<file path="config.mk">
export PLATFORM = ihp-sg13g2
export DESIGN_NAME = dfr_output_streamer
export DESIGN_NICKNAME = d
export VERILOG_FILES = /design/src/rtl/dfr_output_streamer.sv
export SDC_FILE = /design/constraint.sdc
export NUM_CORES = 1
export LEC_CHECK = 0
export BUFFER_PORTS_ARGS = -buffer_cell sg13g2_buf_2
export CAP_MARGIN = 20
export CORE_MARGIN = 25
export CORE_UTILIZATION = 58
export CTS_CLUSTER_DIAMETER = 150
export DETAILED_ROUTE_END_ITERATION = 7
export HOLD_SLACK_MARGIN = 0.05
export PLACE_DENSITY = 0.81
export SLEW_MARGIN = 20
export SYNTH_ARGS = -nofsm -noshare
export SYNTH_HDL_FRONTEND = slang
export SYNTH_SLANG_ARGS = --single-unit
</file>
<file path="constraint.sdc">
create_clock -name S_AXI_ACLK -period 2.05 [get_ports S_AXI_ACLK]
set_input_delay 0.1025 -clock S_AXI_ACLK [delete_from_list [all_inputs] [get_ports S_AXI_ACLK]]
set_output_delay 0.1025 -clock S_AXI_ACLK [all_outputs]
set_load 0.01 [all_outputs]
</file>
<file path="src/rtl/dfr_output_streamer.sv">
// Streams dfr_output_mem contents to an AXI4-Stream master through a small prefetch FIFO.
// Optional build macro DFR_STREAM_CLASSIFY_EN replaces each word with its (word >= threshold) class bit.
module dfr_output_streamer #(
    parameter int ADDR_WIDTH = 14,
    parameter int DATA_WIDTH = 32,
    parameter int FIFO_DEPTH = 4
) (
    input  logic                  S_AXI_ACLK,
    input  logic                  S_AXI_ARESETN,
    input  logic                  start,
    input  logic [ADDR_WIDTH-1:0] num_samples,
    input  logic [DATA_WIDTH-1:0] threshold,
    output logic                  busy,
    output logic                  done,
    output logic [ADDR_WIDTH-1:0] mem_addr,
    output logic                  mem_rd_en,
    input  logic [DATA_WIDTH-1:0] mem_dout,
    output logic [DATA_WIDTH-1:0] M_AXIS_TDATA,
    output logic                  M_AXIS_TVALID,
    input  logic                  M_AXIS_TREADY,
    output logic                  M_AXIS_TLAST
);

    localparam int PW = $clog2(FIFO_DEPTH);
    localparam int CW = PW + 1;

    typedef enum logic [1:0] {
        ST_IDLE,
        ST_RUN,
        ST_FIN
    } state_t;

    state_t                r_state;
    state_t                w_state_next;
    logic [ADDR_WIDTH-1:0] r_num;
    logic [ADDR_WIDTH-1:0] r_rd_cnt;
    logic [ADDR_WIDTH-1:0] r_tx_cnt;
    logic [ADDR_WIDTH-1:0] r_last_addr;
    logic                  r_inflight;
    logic [CW-1:0]         r_count;
    logic [PW-1:0]         r_wr_ptr;
    logic [PW-1:0]         r_rd_ptr;
    logic [DATA_WIDTH-1:0] r_fifo [FIFO_DEPTH];

    logic                  w_accept;
    logic                  w_issue;
    logic                  w_push;
    logic                  w_pop;
    logic                  w_last_hs;
    logic [CW:0]           w_occupancy;
    logic [DATA_WIDTH-1:0] w_push_data;

`ifdef DFR_STREAM_CLASSIFY_EN
    assign w_push_data = {{(DATA_WIDTH-1){1'b0}}, ($signed(mem_dout) >= $signed(threshold))};
`else
    logic w_unused_threshold;
    assign w_unused_threshold = ^threshold;
    assign w_push_data        = mem_dout;
`endif

    assign w_accept    = (r_state == ST_IDLE) && start;
    assign w_occupancy = {1'b0, r_count} + (CW+1)'(r_inflight);
    // Reads in flight count against FIFO space so the write a cycle later always fits.
    assign w_issue     = (r_state == ST_RUN) && (r_rd_cnt < r_num)
                         && (w_occupancy < (CW+1)'(FIFO_DEPTH));
    assign w_push      = r_inflight;
    assign w_pop       = M_AXIS_TVALID && M_AXIS_TREADY;
    assign w_last_hs   = w_pop && M_AXIS_TLAST;

    assign mem_rd_en     = w_issue;
    assign mem_addr      = w_issue ? r_rd_cnt : r_last_addr;
    assign M_AXIS_TVALID = (r_count != '0);
    assign M_AXIS_TDATA  = M_AXIS_TVALID ? r_fifo[r_rd_ptr] : '0;
    assign M_AXIS_TLAST  = M_AXIS_TVALID && (r_tx_cnt == (r_num - ADDR_WIDTH'(1)));
    assign busy          = (r_state != ST_IDLE);
    assign done          = (r_state == ST_FIN);

    always_ff @(posedge S_AXI_ACLK or negedge S_AXI_ARESETN) begin
        if (!S_AXI_ARESETN) begin
            r_state <= ST_IDLE;
        end else begin
            r_state <= w_state_next;
        end
    end

    always_comb begin
        w_state_next = r_state;
        case (r_state)
            ST_IDLE: begin
                if (start) begin
                    w_state_next = (num_samples != '0) ? ST_RUN : ST_FIN;
                end
            end
            ST_RUN: begin
                if (w_last_hs) begin
                    w_state_next = ST_FIN;
                end
            end
            default: w_state_next = ST_IDLE;
        endcase
    end

    always_ff @(posedge S_AXI_ACLK or negedge S_AXI_ARESETN) begin
        if (!S_AXI_ARESETN) begin
            r_num       <= '0;
            r_rd_cnt    <= '0;
            r_tx_cnt    <= '0;
            r_last_addr <= '0;
            r_inflight  <= 1'b0;
        end else begin
            r_inflight <= w_issue;
            if (w_issue) begin
                r_last_addr <= r_rd_cnt;
            end
            if (w_accept) begin
                r_num    <= num_samples;
                r_rd_cnt <= '0;
                r_tx_cnt <= '0;
            end else begin
                if (w_issue) begin
                    r_rd_cnt <= r_rd_cnt + ADDR_WIDTH'(1);
                end
                if (w_pop) begin
                    r_tx_cnt <= r_tx_cnt + ADDR_WIDTH'(1);
                end
            end
        end
    end

    always_ff @(posedge S_AXI_ACLK or negedge S_AXI_ARESETN) begin
        if (!S_AXI_ARESETN) begin
            r_count  <= '0;
            r_wr_ptr <= '0;
            r_rd_ptr <= '0;
        end else begin
            if (w_push) begin
                r_wr_ptr <= r_wr_ptr + PW'(1);
            end
            if (w_pop) begin
                r_rd_ptr <= r_rd_ptr + PW'(1);
            end
            if (w_push && !w_pop) begin
                r_count <= r_count + CW'(1);
            end else if (!w_push && w_pop) begin
                r_count <= r_count - CW'(1);
            end
        end
    end

    // Storage needs no reset: the empty count hides stale entries.
    always_ff @(posedge S_AXI_ACLK) begin
        if (w_push) begin
            r_fifo[r_wr_ptr] <= w_push_data;
        end
    end

endmodule

</file>
Word level (Yosys, flattened, before mapping)
Memories as Yosys holds them, arrays and structs flattened.
Cells that the tools add are included.

word-level totals
  input port bits = 82
  word-level logic and storage cells = 57
  register bits after elaboration = 66
  memories kept = 1
  bits in writable memories = 128

memory list
  name    words  bits a word  rd ports  clocked after Yosys merged registers in  write ports  RTL line  text
  r_fifo  4      32           1         0                                        1            43        logic [DATA_WIDTH-1:0] r_fifo [FIFO_DEPTH];

operators by class
  reductions and logical operators = 18
  $add $sub $neg = 8
  order comparisons = 2
  eq/ne operators = 5
  multiplexer cells = 14

operators with widths
  kind                   count
  $mux 14                5
  $mux 32                1
  $add 14x1->14 const B  2
  $eq 14x14->1           1
  $lt 14x14->1           1
  $reduce_bool 14->1     1
  $sub 14x1->14 const B  1
  $logic_and 1x1->1      8
  $reduce_bool 2->1      4
  $mux 2                 3
  $mux 3                 2
  $add 2x1->2 const B    2
  $add 3x1->4            1
  $lt 4x3->1 const B     1
  $ne 2x2->1 const B     2
  $pmux 2 s2             1
  $add 3x1->3 const B    1
  $reduce_bool 3->1      1
  $sub 3x1->3 const B    1
  $eq 2x1->1 const B     1
  $eq 2x2->1 const B     1
  $logic_not 1->1        2
  $logic_not 2->1        1
  $mux 1                 2
  $reduce_and 2->1       1

Longest topological paths before layout
Gate-level depths: netlist of the first run.

  word-level depth = 6
  gate-level depth with buffers = 9
  depth with buffers taken out = 7

Worst setup path before layout of the first run
No wires, ideal clock.

  path type = reg2reg
  start point = reg r_num[1]
  end point = reg r_state[1]
  required time = 1.933 ns
  arrival time = 1.315 ns
  path buffers = 1
  period minus slack after synthesis = 1.432 ns
  stages on the path, launching flop included = 9
  setup time = 0.117 ns
  setup slack = 0.618 ns
  cells stage by stage = dfrbpq_1 > nor4_2 > buf_4 > nand4_1 > or3_1 > xnor2_1 > nand4_1 > nor3_2 > a21o_1

on the way
  word-level cells in the longest chain between the ends = 6

RTL lines
  item                        RTL line  text
  start, declared             35        logic [ADDR_WIDTH-1:0] r_num;
  start signal, assigned      116       r_num <= num_samples;
  $sub 14x1->14               74        assign M_AXIS_TLAST = M_AXIS_TVALID && (r_tx_cnt == (r_num - ADDR_WIDTH'(1)));
  $eq 14x14->1                74
  $logic_and 1x1->1           74
  $logic_and 1x1->1           68        assign w_last_hs = w_pop && M_AXIS_TLAST;
  $ne 2x2->1 (no line)        n/a
  $reduce_and 2->1 (no line)  n/a
  end signal, assigned        82        r_state <= w_state_next;
  end, declared               33        state_t r_state;

Every way passes these cells.
A chain may end at the register's enable or synchronous reset.

Worst setup path in the final report of the first run
  start point = reg r_num[7]
  end point = out mem_addr[0]

on the way
  word-level cells in the longest chain between the ends = 4

RTL lines
  item               RTL line  text
  $lt 14x14->1       64        assign w_issue = (r_state == ST_RUN) && (r_rd_cnt < r_num)
  $logic_and 1x1->1  64
  $logic_and 1x1->1  65        && (w_occupancy < (CW+1)'(FIFO_DEPTH));
  $mux 14            n/a
  end, declared      15        output logic [ADDR_WIDTH-1:0] mem_addr,

Every way passes these cells.

==> run metrics, run 1 <==
DRC=0; final core occ=74.7%; Die W=about 220 um; setup ws final=around 110 ps; area delta synth->final=24.7%; top-area cell type share of the netlist area=56.2%; most numerous cell in the Yosys netlist=dfrbpq_1; Worst slew margin=73.4%; area of the core=28300 um^2; Clock Pin Slew Worst Setup and Hold Paths=30 ps; Main synth FF type=dfrbpq_1; Leakage=about 620 nW; htree depth=5; Crit path depth=9; clock skew=6.47 ps; max-slew violations=0; crit path DAT=1830 ps; # Max-Cap Violations=0; pre-CTS setup slack=358 ps; critical path class=flip-flop to output port; Synth area leader=dfrbpq_1; count of cell types in the netlist=38; vias=6154; Clock Path Buffers=3; worst-path fanout max=8; share of cells above drive strength 1=between 10% and 20%; endpoints failing setup=0; routability cong.=around 0.54; Least-Margin Pin Slew=between 600 and 700 ps; Pre-antenna DRT Iters=4; Crit. End Element=output port; PortBufs=100; Synth top cells by count=194 x dfrbpq_1, 153 x mux2_1, 40 x and2_1, 36 x buf_1; unrepaired setup endpoints after global routing=true; hold_ws=~290 ps; drt wl/cell=roughly 27 um; CP delay by family, top=compound AO/OA/AOI/OAI gates; Peak VDD IR=7740 uV; leading post-synthesis cells by cell area=dfrbpq_1 56%, mux2_1 16%, mux4_1 7.2%; Routed Antenna Nets=0; I/O pin cnt=133; Syn Std Cell Area=16900 um^2; clk sinks=194; CTS tree=built; largest net degree at the start of global routing=17; Syn Inst Count=726; outcome=finished, violations left; Total Routed Length=between 20000 and 30000 um; GRT Residual Overflow=0; cell row count=44; Total Power=approximately 11 mW; nets=about 1100; HP Class=input pin to async pin; synth warn=1; Ant. Diodes=0; CP required=just under 2000 ps; GRT Util Overall=8.13%; Tapcells=0; Die H=221 um; register area share after synthesis=56.2%; Syn Area/Cell=approximately 23 um^2; max-fanout violation count=1; initial antenna violation count=0; Tmin final=1940 ps; Num CTS Buffers=49; DIE AREA=48800 um^2; Initial Util=between 50% and 60%; fin crit share=94.4%; PwrDens=505 nW/um^2; drt initial violations=between 200 and 300; startpoint types=flip-flop; worst path bufs/invs=3; max frequency=~520 MHz; DP Wirelength=21500 um; Sum Neg Setup Slack=0 ps; Final Hold Viols=0; CP cell instances=inv_1 -> a22oi_1 -> and4_1 -> a21oi_2 -> a21oi_2 -> buf_2 -> nand2_1 -> o21ai_1 -> buf_2; FF+latch count, synth=194; Clock Latency Late Sink=370 ps; vias per cell=5.77; root buffer selected by CTS=buf_8; first-pass GRT wire length=46000 um; crit path max-delay cell type=dfrbpq_1; CP peak stage delay=roughly 230 ps; vias in the first global route=approximately 6800; violated checks=max-fanout violations; r2r worst-path depth=5
-- worst reg2reg max path, stage delays in order (launching register included) --
cell and delay [ps]:
dfrbpq_1 180, buf_1 170, inv_1 60, nor3_1 530
buf_4 310, mux2_1 190
-- per-layer routing --
metal   routed length, um  track usage (%)  part of all wire [%]
Metal3              12600             12.8                    43
Metal5                  0                0                     0
Metal2              16100             20.5                    55
Metal4                495           0.0999                   1.7
-- layout by cell type, fill, tap and decap left out, types with 16 or more instances in the layout --
cell / count
dfrbpq_1: 194
mux2_1: 153
tiehi: 128
buf_2: 108
buf_1: 52
dlygate4sd3_1: 49
and2_1: 40
buf_8: 34
nor2_1: 32
mux4_1: 32
nand2_1: 30
xnor2_1: 24
inv_1: 23
o21ai_1: 22
a21oi_1: 17
buf_16: 16
-- registers in the layout, indices dropped and copies added (netlist names) --
register     flops
r_fifo         128
r_last_addr     14
r_num           14
r_rd_cnt        14
r_tx_cnt        14
r_count          3
r_rd_ptr         2
r_state          2
r_wr_ptr         2
r_inflight       1
-- path summary, 6_finish.rpt --
kind | from | to | slack (ps)
worst max-delay path | r_num[7]$_DFFE_PN0P_ | mem_addr[0] | 110
worst min-delay path | S_AXI_ARESETN | r_last_addr[3]$_DFF_PN0_ | 290
worst max register to register | r_inflight$_DFF_PN0_ | r_fifo[0][19]$_DFFE_PP_ | 470
worst min register to register | r_fifo[3][1]$_DFFE_PP_ | r_fifo[3][1]$_DFFE_PP_ | 310
max in group asynchronous | S_AXI_ARESETN | r_last_addr[8]$_DFF_PN0_ | 1070
min in group S_AXI_ACLK | num_samples[10] | r_num[10]$_DFFE_PN0P_ | 290
-- kinds of logic (layout without fill, tap and decap cells) --
logic type | count (synthesis) | after routing | synth area share (%)
buffers and inverters | 70 | 284 | 3.45
flip-flops | 194 | 194 | 56.2
multiplexers | 186 | 186 | 23.7
XOR/XNOR | 38 | 38 | 3.26
AO/OA/AOI/OAI | 56 | 56 | 3.40
other | 1 | 128 | 0.0429
AND/OR/NAND/NOR | 181 | 181 | 9.94
-- what timing repair did --
item                       4_1_cts  5_1_grt
hold buffers                    49        0
setup buffers                    0        6
setup endpoints to repair        0       13
hold endpoints to repair       151        0
resized for setup                0        4
-- where the power goes --
group / total (mW) / switching [mW] / internal (mW)
clock: 3.46 / 1.14 / 2.32
combinational: 1.85 / 0.729 / 1.12
sequential: 5.35 / 0.116 / 5.23
-- through the flow --
stage,cells,area (um^2)
after floorplan,853,17800
after global placement,961,18700
after detailed placement,961,18700
after CTS,1061,21000
after global routing,1067,21100
final,1067,21100
-- area by class of cell --
cell class                 count  area (um^2)
clock buffer                  49         1500
multi-input combinational    461         6830
fill                        1105         7160
timing repair buffer         212         2210
sequential                   194         9500
tie                          128          929
inverter                      21          114
clock inverter                 2         10.9
No activity file was read; power rests on OpenSTA's default activity.
==> run 2, diff against run 1 <==
==> constraint.sdc (replaced) <==
create_clock -name S_AXI_ACLK -period 2.2 [get_ports S_AXI_ACLK]
set_input_delay 0.11 -clock S_AXI_ACLK [delete_from_list [all_inputs] [get_ports S_AXI_ACLK]]
set_output_delay 0.11 -clock S_AXI_ACLK [all_outputs]
set_load 0.01 [all_outputs]
==> run 2 against run 1 <==
The run still ends with max-fanout violations unresolved; hold slack gained 5.5 ps; sequential cell count is the same; clock skew grew 1.5 ps; largest cell class unchanged; largest power group unchanged.
==> run metrics, run 2 (synthesis gave the netlist of run 1 again) <==
max frequency=497 MHz; area of the core=28300 um^2 (unchanged); Sum Neg Setup Slack=0 ps (unchanged); DRC=0 (unchanged); final core occ=74.4% (was 74.7%); Setup crit end=mem_addr[7] (was mem_addr[0]); Tmin final=2010 ps; Clock Latency Late Sink=380 ps (was 370 ps); Worst slew margin=80.2% (was 73.4%); Die H=221 um (unchanged); Clock Pin Slew Worst Setup and Hold Paths=30 ps (about the same); routability cong.=0.538 (about the same); PortBufs=100 (unchanged); Clock Path Buffers=3 (unchanged); Pre-antenna DRT Iters=4 (unchanged); DP Wirelength=21100 um (was 21500 um); drt initial violations=291 (was 261); DIE AREA=48800 um^2 (unchanged); GRT Util Overall=8.07% (was 8.13%); hold_ws=293 ps (was 287 ps); htree depth=5 (unchanged); setup ws final=188 ps (was 115 ps); area delta synth->final=24.3% (was 24.7%); Sequential cell area=9500 um^2 (unchanged); Peak VDD IR=5680 uV (was 7740 uV); I/O pin cnt=133 (unchanged); HP Class=input pin to flip-flop (was input pin to async pin); Die W=221 um (unchanged); clock skew=7.94 ps (was 6.47 ps); largest net degree at the start of global routing=17 (unchanged); post-route cell area=21000 um^2 (was 21100 um^2); max reg flops=128 (unchanged); worst-path fanout max=8 (unchanged); drt wl/cell=27.2 um (was 27.4 um); crit path DAT=1900 ps (was 1830 ps); most common cell after layout, fill and taps aside=dfrbpq_1 (unchanged); critical path class=flip-flop to output port (unchanged); R2R Path End=r_state[1]$_DFFE_PN0P_ (was r_fifo[0][19]$_DFFE_PP_); Tapcells=0 (unchanged); # fillers=1115 (was 1105); # Max-Cap Violations=0 (unchanged); startpoint types=flip-flop (unchanged); largest register by flop count=r_fifo (unchanged); outcome=finished, violations left (unchanged); Least-Margin Pin Slew=496 ps (was 666 ps); Total Routed Length=29000 um (was 29200 um); Leakage=623 nW (was 617 nW); vias=6108 (was 6154); Crit. End Element=output port (unchanged); share of cells above drive strength 1=16.2% (was 16.5%); GRT Residual Overflow=0 (unchanged); CP required=2090 ps (was 1950 ps); pre-CTS setup slack=526 ps (was 358 ps); Ant. Diodes=0 (unchanged); PwrDens=472 nW/um^2 (was 505 nW/um^2); Routed Antenna Nets=0 (unchanged); worst r2r src=r_num[1]$_DFFE_PN0P_ (was r_inflight$_DFF_PN0_); r2r worst-path depth=7 (was 5); most frequent cells in the layout=194 x dfrbpq_1, 153 x mux2_1, 128 x tiehi (unchanged); register-to-register setup slack=540 ps (was 470 ps); Placed Area=18700 um^2 (about the same); violated checks=max-fanout violations (unchanged); Num CTS Buffers=49 (unchanged); endpoints failing setup=0 (unchanged); vias in the first global route=6807 (was 6796); footprint of the multi-input gates=6820 um^2 (was 6830 um^2); max-slew violations=0 (unchanged); Initial Util=59.9% (unchanged); cell row count=44 (unchanged); root buffer selected by CTS=buf_8 (unchanged); vias per cell=5.75 (was 5.77); CTS tree=built (unchanged); origin of the worst setup path=r_num[7]$_DFFE_PN0P_ (unchanged); clk sinks=194 (unchanged); fin crit share=about nine tenths; nets=1145 (was 1149); Final Hold Viols=0 (unchanged); unrepaired setup endpoints after global routing=false (was true); post-CTS setup buffers=0 (unchanged); max-fanout violation count=1 (unchanged); first-pass GRT wire length=45400 um (was 46000 um); initial antenna violation count=0 (unchanged)
==> run 2: area by class of cell <==
| type | count | area share (%) |
|---|---|---|
| sequential | 194 | 45.2 |
| multi-input combinational | 461 | 32.4 |
| timing repair buffer | 208 | 10.2 |
| clock buffer | 49 | 7.15 |
| tie | 128 | 4.42 |
| inverter | 21 | 0.543 |
| clock inverter | 2 | 0.0518 |
==> run 2: worst max-delay path, stage by stage (launching register included) <==
cell and delay, ps:
dfrbpq_1 230, inv_1 110, a22oi_1 130, and4_1 190
a21oi_2 100, a21oi_2 210, buf_1 230, mux2_1 220
buf_2 90
==> run 2: power breakdown <==
group	switching (mW)	total, mW	internal [mW]
Sequential	0.121	5.00	4.88
Clock	1.06	3.22	2.16
Combinational	0.660	1.70	1.04
==> run 2: what timing repair did <==
action	in CTS	in global routing
gates resized for setup	0	1
hold buffers	49	0
hold endpoints to repair	152	0
endpoints found under the setup margin	0	1
==> run 2: per-layer routing <==
metal   wire length [um]  global-route usage, %
Metal3             12700                   12.8
Metal5                 0                      0
Metal4               576                 0.0636
Metal2             15700                   20.2
==> run 2: worst min path at each step <==
stage                               from                endpoint  slack [ps]  depth (start not counted)
after floorplan            S_AXI_ARESETN  r_count[0]$_DFFE_PN0P_         210                          0
after global placement    num_samples[2]    r_num[2]$_DFFE_PN0P_         290                          3
after detailed placement  num_samples[5]    r_num[5]$_DFFE_PN0P_         290                          3
after CTS                 num_samples[5]    r_num[5]$_DFFE_PN0P_         270                          4
after global routing      num_samples[5]    r_num[5]$_DFFE_PN0P_         270                          4
final                     num_samples[5]    r_num[5]$_DFFE_PN0P_         290                          4
==> run 2: through the flow <==
stage | total power [mW] | instances
3_3_place_gp | 6.67 | 963
5_1_grt | 10.3 | 1063
6_report | 9.92 | 1063
3_5_place_dp | 6.69 | 963
4_1_cts | 9.97 | 1063
2_1_floorplan | 6.23 | 853
==> run 3, diff against run 2 <==
--- a/config.mk
+++ b/config.mk
@@ -5,6 +5,7 @@
 export SDC_FILE = /design/constraint.sdc
 export NUM_CORES = 1
 export LEC_CHECK = 0
+export ABC_AREA = 1
 export BUFFER_PORTS_ARGS = -buffer_cell sg13g2_buf_2
 export CAP_MARGIN = 20
 export CORE_MARGIN = 25
==> run 3 against run 2 <==
The run still ends with max-fanout violations unresolved; largest power group unchanged; first-iteration DRC count up 19%; clock power about the same; total power up 52%; final area up 2.4%; sequential cell count unchanged; cell count up 39%; hold slack worse by 9.4 ps.
==> run metrics, run 3 <==
outcome=finished, violations left (unchanged); violated checks=max-fanout violations (unchanged); Initial Util=58.9% (was 59.9%); crit path DAT=1930 ps (was 1900 ps); final instance count without filler cells=1476 (was 1063); area delta synth->final=25.9% (was 24.3%); Post-Place Cells=1370 (was 963); clk sinks=194 (unchanged); PwrDens=700 nW/um^2 (was 472 nW/um^2); CTS tree=built (unchanged); htree depth=5 (unchanged); PortBufs=100 (unchanged); fin crit share=92.8% (was 91.5%); most common cell after layout, fill and taps aside=dfrbpq_1 (unchanged); DRC=0 (unchanged); max frequency=490 MHz (was 497 MHz); synth warn=1 (unchanged); Placed Area=19200 um^2 (was 18700 um^2); area of the core=29100 um^2 (was 28300 um^2); CP delay by family, top=simple AND/OR/NAND/NOR gates (was compound AO/OA/AOI/OAI gates); drt wl/cell=22.0 um (was 27.2 um); vias per cell=5.55 (was 5.75); critical path class=flip-flop to output port (unchanged); Final Hold Viols=0 (unchanged); max-fanout violation count=1 (unchanged); Leakage=632 nW (was 623 nW); # fillers=1244 (was 1115); Peak VDD IR=20900 uV (was 5680 uV); startpoint types=flip-flop (unchanged); register area share after synthesis=55.5% (was 56.2%); Num CTS Buffers=49 (unchanged); GRT Util Overall=8.90% (was 8.07%); Least-Margin Pin Slew=353 ps (was 496 ps); Sequential cell area=9500 um^2 (unchanged); initial antenna violation count=0 (unchanged); Synth area leader=dfrbpq_1 (unchanged); Ant. Diodes=0 (unchanged); Main synth FF type=dfrbpq_1 (unchanged); vias in the first global route=8279 (was 6807); DIE AREA=49200 um^2 (was 48800 um^2); HP Class=flip-flop to flip-flop (was input pin to flip-flop); Metal4 Wirelength=813 um (was 576 um); I/O pin cnt=133 (unchanged); Worst slew margin=85.9% (was 80.2%); WL Metal3=13200 um (was 12700 um); CP peak stage delay=230 ps (about the same); routability cong.=0.521 (was 0.538); top-area cell type share of the netlist area=55.5% (was 56.2%); final core occ=74.1% (was 74.4%); Syn Std Cell Area=17100 um^2 (was 16900 um^2); Clock Latency Late Sink=380 ps (about the same); FF+latch count, synth=194 (unchanged); worst-path fanout max=5 (was 8); Routed Antenna Nets=0 (unchanged); Die H=222 um (was 221 um); count of cell types in the netlist=28 (was 38); max reg flops=128 (unchanged); most numerous cell in the Yosys netlist=dfrbpq_1 (unchanged); post-route cell area=21500 um^2 (was 21000 um^2); GRT Residual Overflow=0 (unchanged); leading post-synthesis cells by cell area=dfrbpq_1 56%, o21ai_1 9.5%, nand2_1 7.9% (was dfrbpq_1 56%, mux2_1 16%, mux4_1 7.2%); Clock Path Buffers=3 (unchanged); DP Wirelength=24000 um (was 21100 um); Die W=222 um (was 221 um); root buffer selected by CTS=buf_8 (unchanged); cell row count=45 (was 44); hold_ws=283 ps (was 293 ps); unrepaired setup endpoints after global routing=true (was false); WL Metal2=18500 um (was 15700 um); CP cell instances=nor2_2 -> nand4_1 -> buf_2 -> nor3_2 -> nand4_1 -> buf_4 -> nor3_2 -> xnor2_1 -> xnor2_1 -> and3_1 -> buf_2 (was inv_1 -> a22oi_1 -> and4_1 -> a21oi_2 -> a21oi_2 -> buf_1 -> mux2_1 -> buf_2); # Max-Cap Violations=0 (unchanged); Switch Pwr=4.15 mW (was 1.85 mW); switch share=27.5% (was 18.6%); Pre-antenna DRT Iters=4 (unchanged); Clock Power Share=21.5% (was 32.5%); clock skew=12.1 ps (was 7.94 ps); vias=8192 (was 6108); endpoints failing setup=0 (unchanged); footprint of the multi-input gates=6450 um^2 (was 6820 um^2); P_int=10.9 mW (was 8.07 mW); max-slew violations=0 (unchanged); Tapcells=0 (unchanged); share of cells above drive strength 1=12.7% (was 16.2%); Sequential Power Share=49.5% (was 50.4%); largest register by flop count=r_fifo (unchanged); largest net degree at the start of global routing=17 (unchanged); Syn Inst Count=1114 (was 726); Clock Pin Slew Worst Setup and Hold Paths=30 ps (about the same); Syn Area/Cell=15.4 um^2 (was 23.3 um^2); Synth top cells by count=194 x dfrbpq_1, 187 x nand2_1, 179 x o21ai_1, 119 x inv_1, 93 x a21oi_1 (was 194 x dfrbpq_1, 153 x mux2_1, 40 x and2_1, 36 x buf_1); combinational share of power=29.1% (was 17.1%); Total Routed Length=32500 um (was 29000 um); nets=1558 (was 1145); most frequent cells in the layout=194 x dfrbpq_1, 187 x nand2_1, 179 x o21ai_1 (was 194 x dfrbpq_1, 153 x mux2_1, 128 x tiehi); Crit. End Element=output port (unchanged); worst path bufs/invs=3 (unchanged); drt initial violations=345 (was 291); CP required=2090 ps (about the same); first-pass GRT wire length=51800 um (was 45400 um); Tmin final=2040 ps (was 2010 ps); crit path max-delay cell type=dfrbpq_1 (unchanged)
## run 3: cell count changes in the layout (fill, tap and decap cells not counted), moves of 39 or more
cell and delta:
buf_1 +40, a21oi_1 +74, o21ai_1 +157, nand2b_1 +57, mux2_1 -153, inv_1 +98, and2_1 -39, nand2_1 +157
## run 3: cells by family after synthesis
kind of cell | count (synthesis) | share of synthesized area [%]
flip-flops | 194 | 55.5
buffers and inverters | 188 | 6.82
multiplexers | 1 | 0.117
AO/OA/AOI/OAI | 284 | 15.2
XOR/XNOR | 24 | 2.04
AND/OR/NAND/NOR | 422 | 20.3
other | 1 | 0.0424
## run 3: per-stage QoR
stage / power [mW] / TNS, ps / setup WS (ps)
CTS: 15.1 / 0 / 105
detailed placement: 11.8 / 0 / 315
finish: 15.1 / 0 / 159
floorplan: 10.2 / 0 / 700
global route: 16.0 / -24.3 / -24.3
global placement: 11.6 / 0 / 405
## run 3: timing repair
item                       in CTS  in global routing
pin swaps                       1                  1
setup endpoints to repair       2                  9
setup buffers                   1                  5
resized for setup               1                  4
hold endpoints to repair      150                  0
gates cloned                    0                  0
hold buffers                   49                  0
## run 3: power groups by stage
stage	Combinational (mW)	Clock, mW	Sequential, mW
global placement	4.15	0	7.45
floorplan	2.82	0	7.33
detailed placement	4.28	0	7.50
global route	4.97	3.41	7.58
finish	4.39	3.24	7.47
CTS	4.39	3.26	7.47
## run 3: tightest hold or removal path: cells and delay by family (launching register included)
family          cells  cell delay (ps)
flops               1              170
simple gates        1               40
compound gates      1               40
## run 3: per-layer routing
metal   global-route usage [%]  share of wire (%)  vias to the layer above
Metal1                       -                  -                     4367
Metal2                    23.4                 57                     3649
Metal3                    13.3                 41                      176
Metal4                  0.0272                2.5                        0
Metal5                       0                  0                        -
## run 3: final timing paths
check / start / end / cells after the start / slack (ps)
setup reg to reg: r_num[0]$_DFFE_PN0P_ / r_rd_cnt[11]$_DFFE_PN0P_ / 21 / 420
max in group asynchronous: S_AXI_ARESETN / r_tx_cnt[11]$_DFFE_PN0P_ / 5 / 1260
hold reg to reg: r_fifo[0][7]$_DFFE_PP_ / r_fifo[0][7]$_DFFE_PP_ / 2 / 280
hold / removal: r_fifo[0][7]$_DFFE_PP_ / r_fifo[0][7]$_DFFE_PP_ / 2 / 280
min in group asynchronous: S_AXI_ARESETN / r_last_addr[13]$_DFF_PN0_ / 2 / 330
setup / recovery: r_num[1]$_DFFE_PN0P_ / M_AXIS_TLAST / 11 / 160
## run 3: final cells by class
type	instances	share of cell area, %
timing repair buffer	250	11.5
sequential	194	44.1
clock inverter	2	0.0505
clock buffer	49	6.98
multi-input combinational	731	29.9
tie	128	4.31
inverter	122	3.11
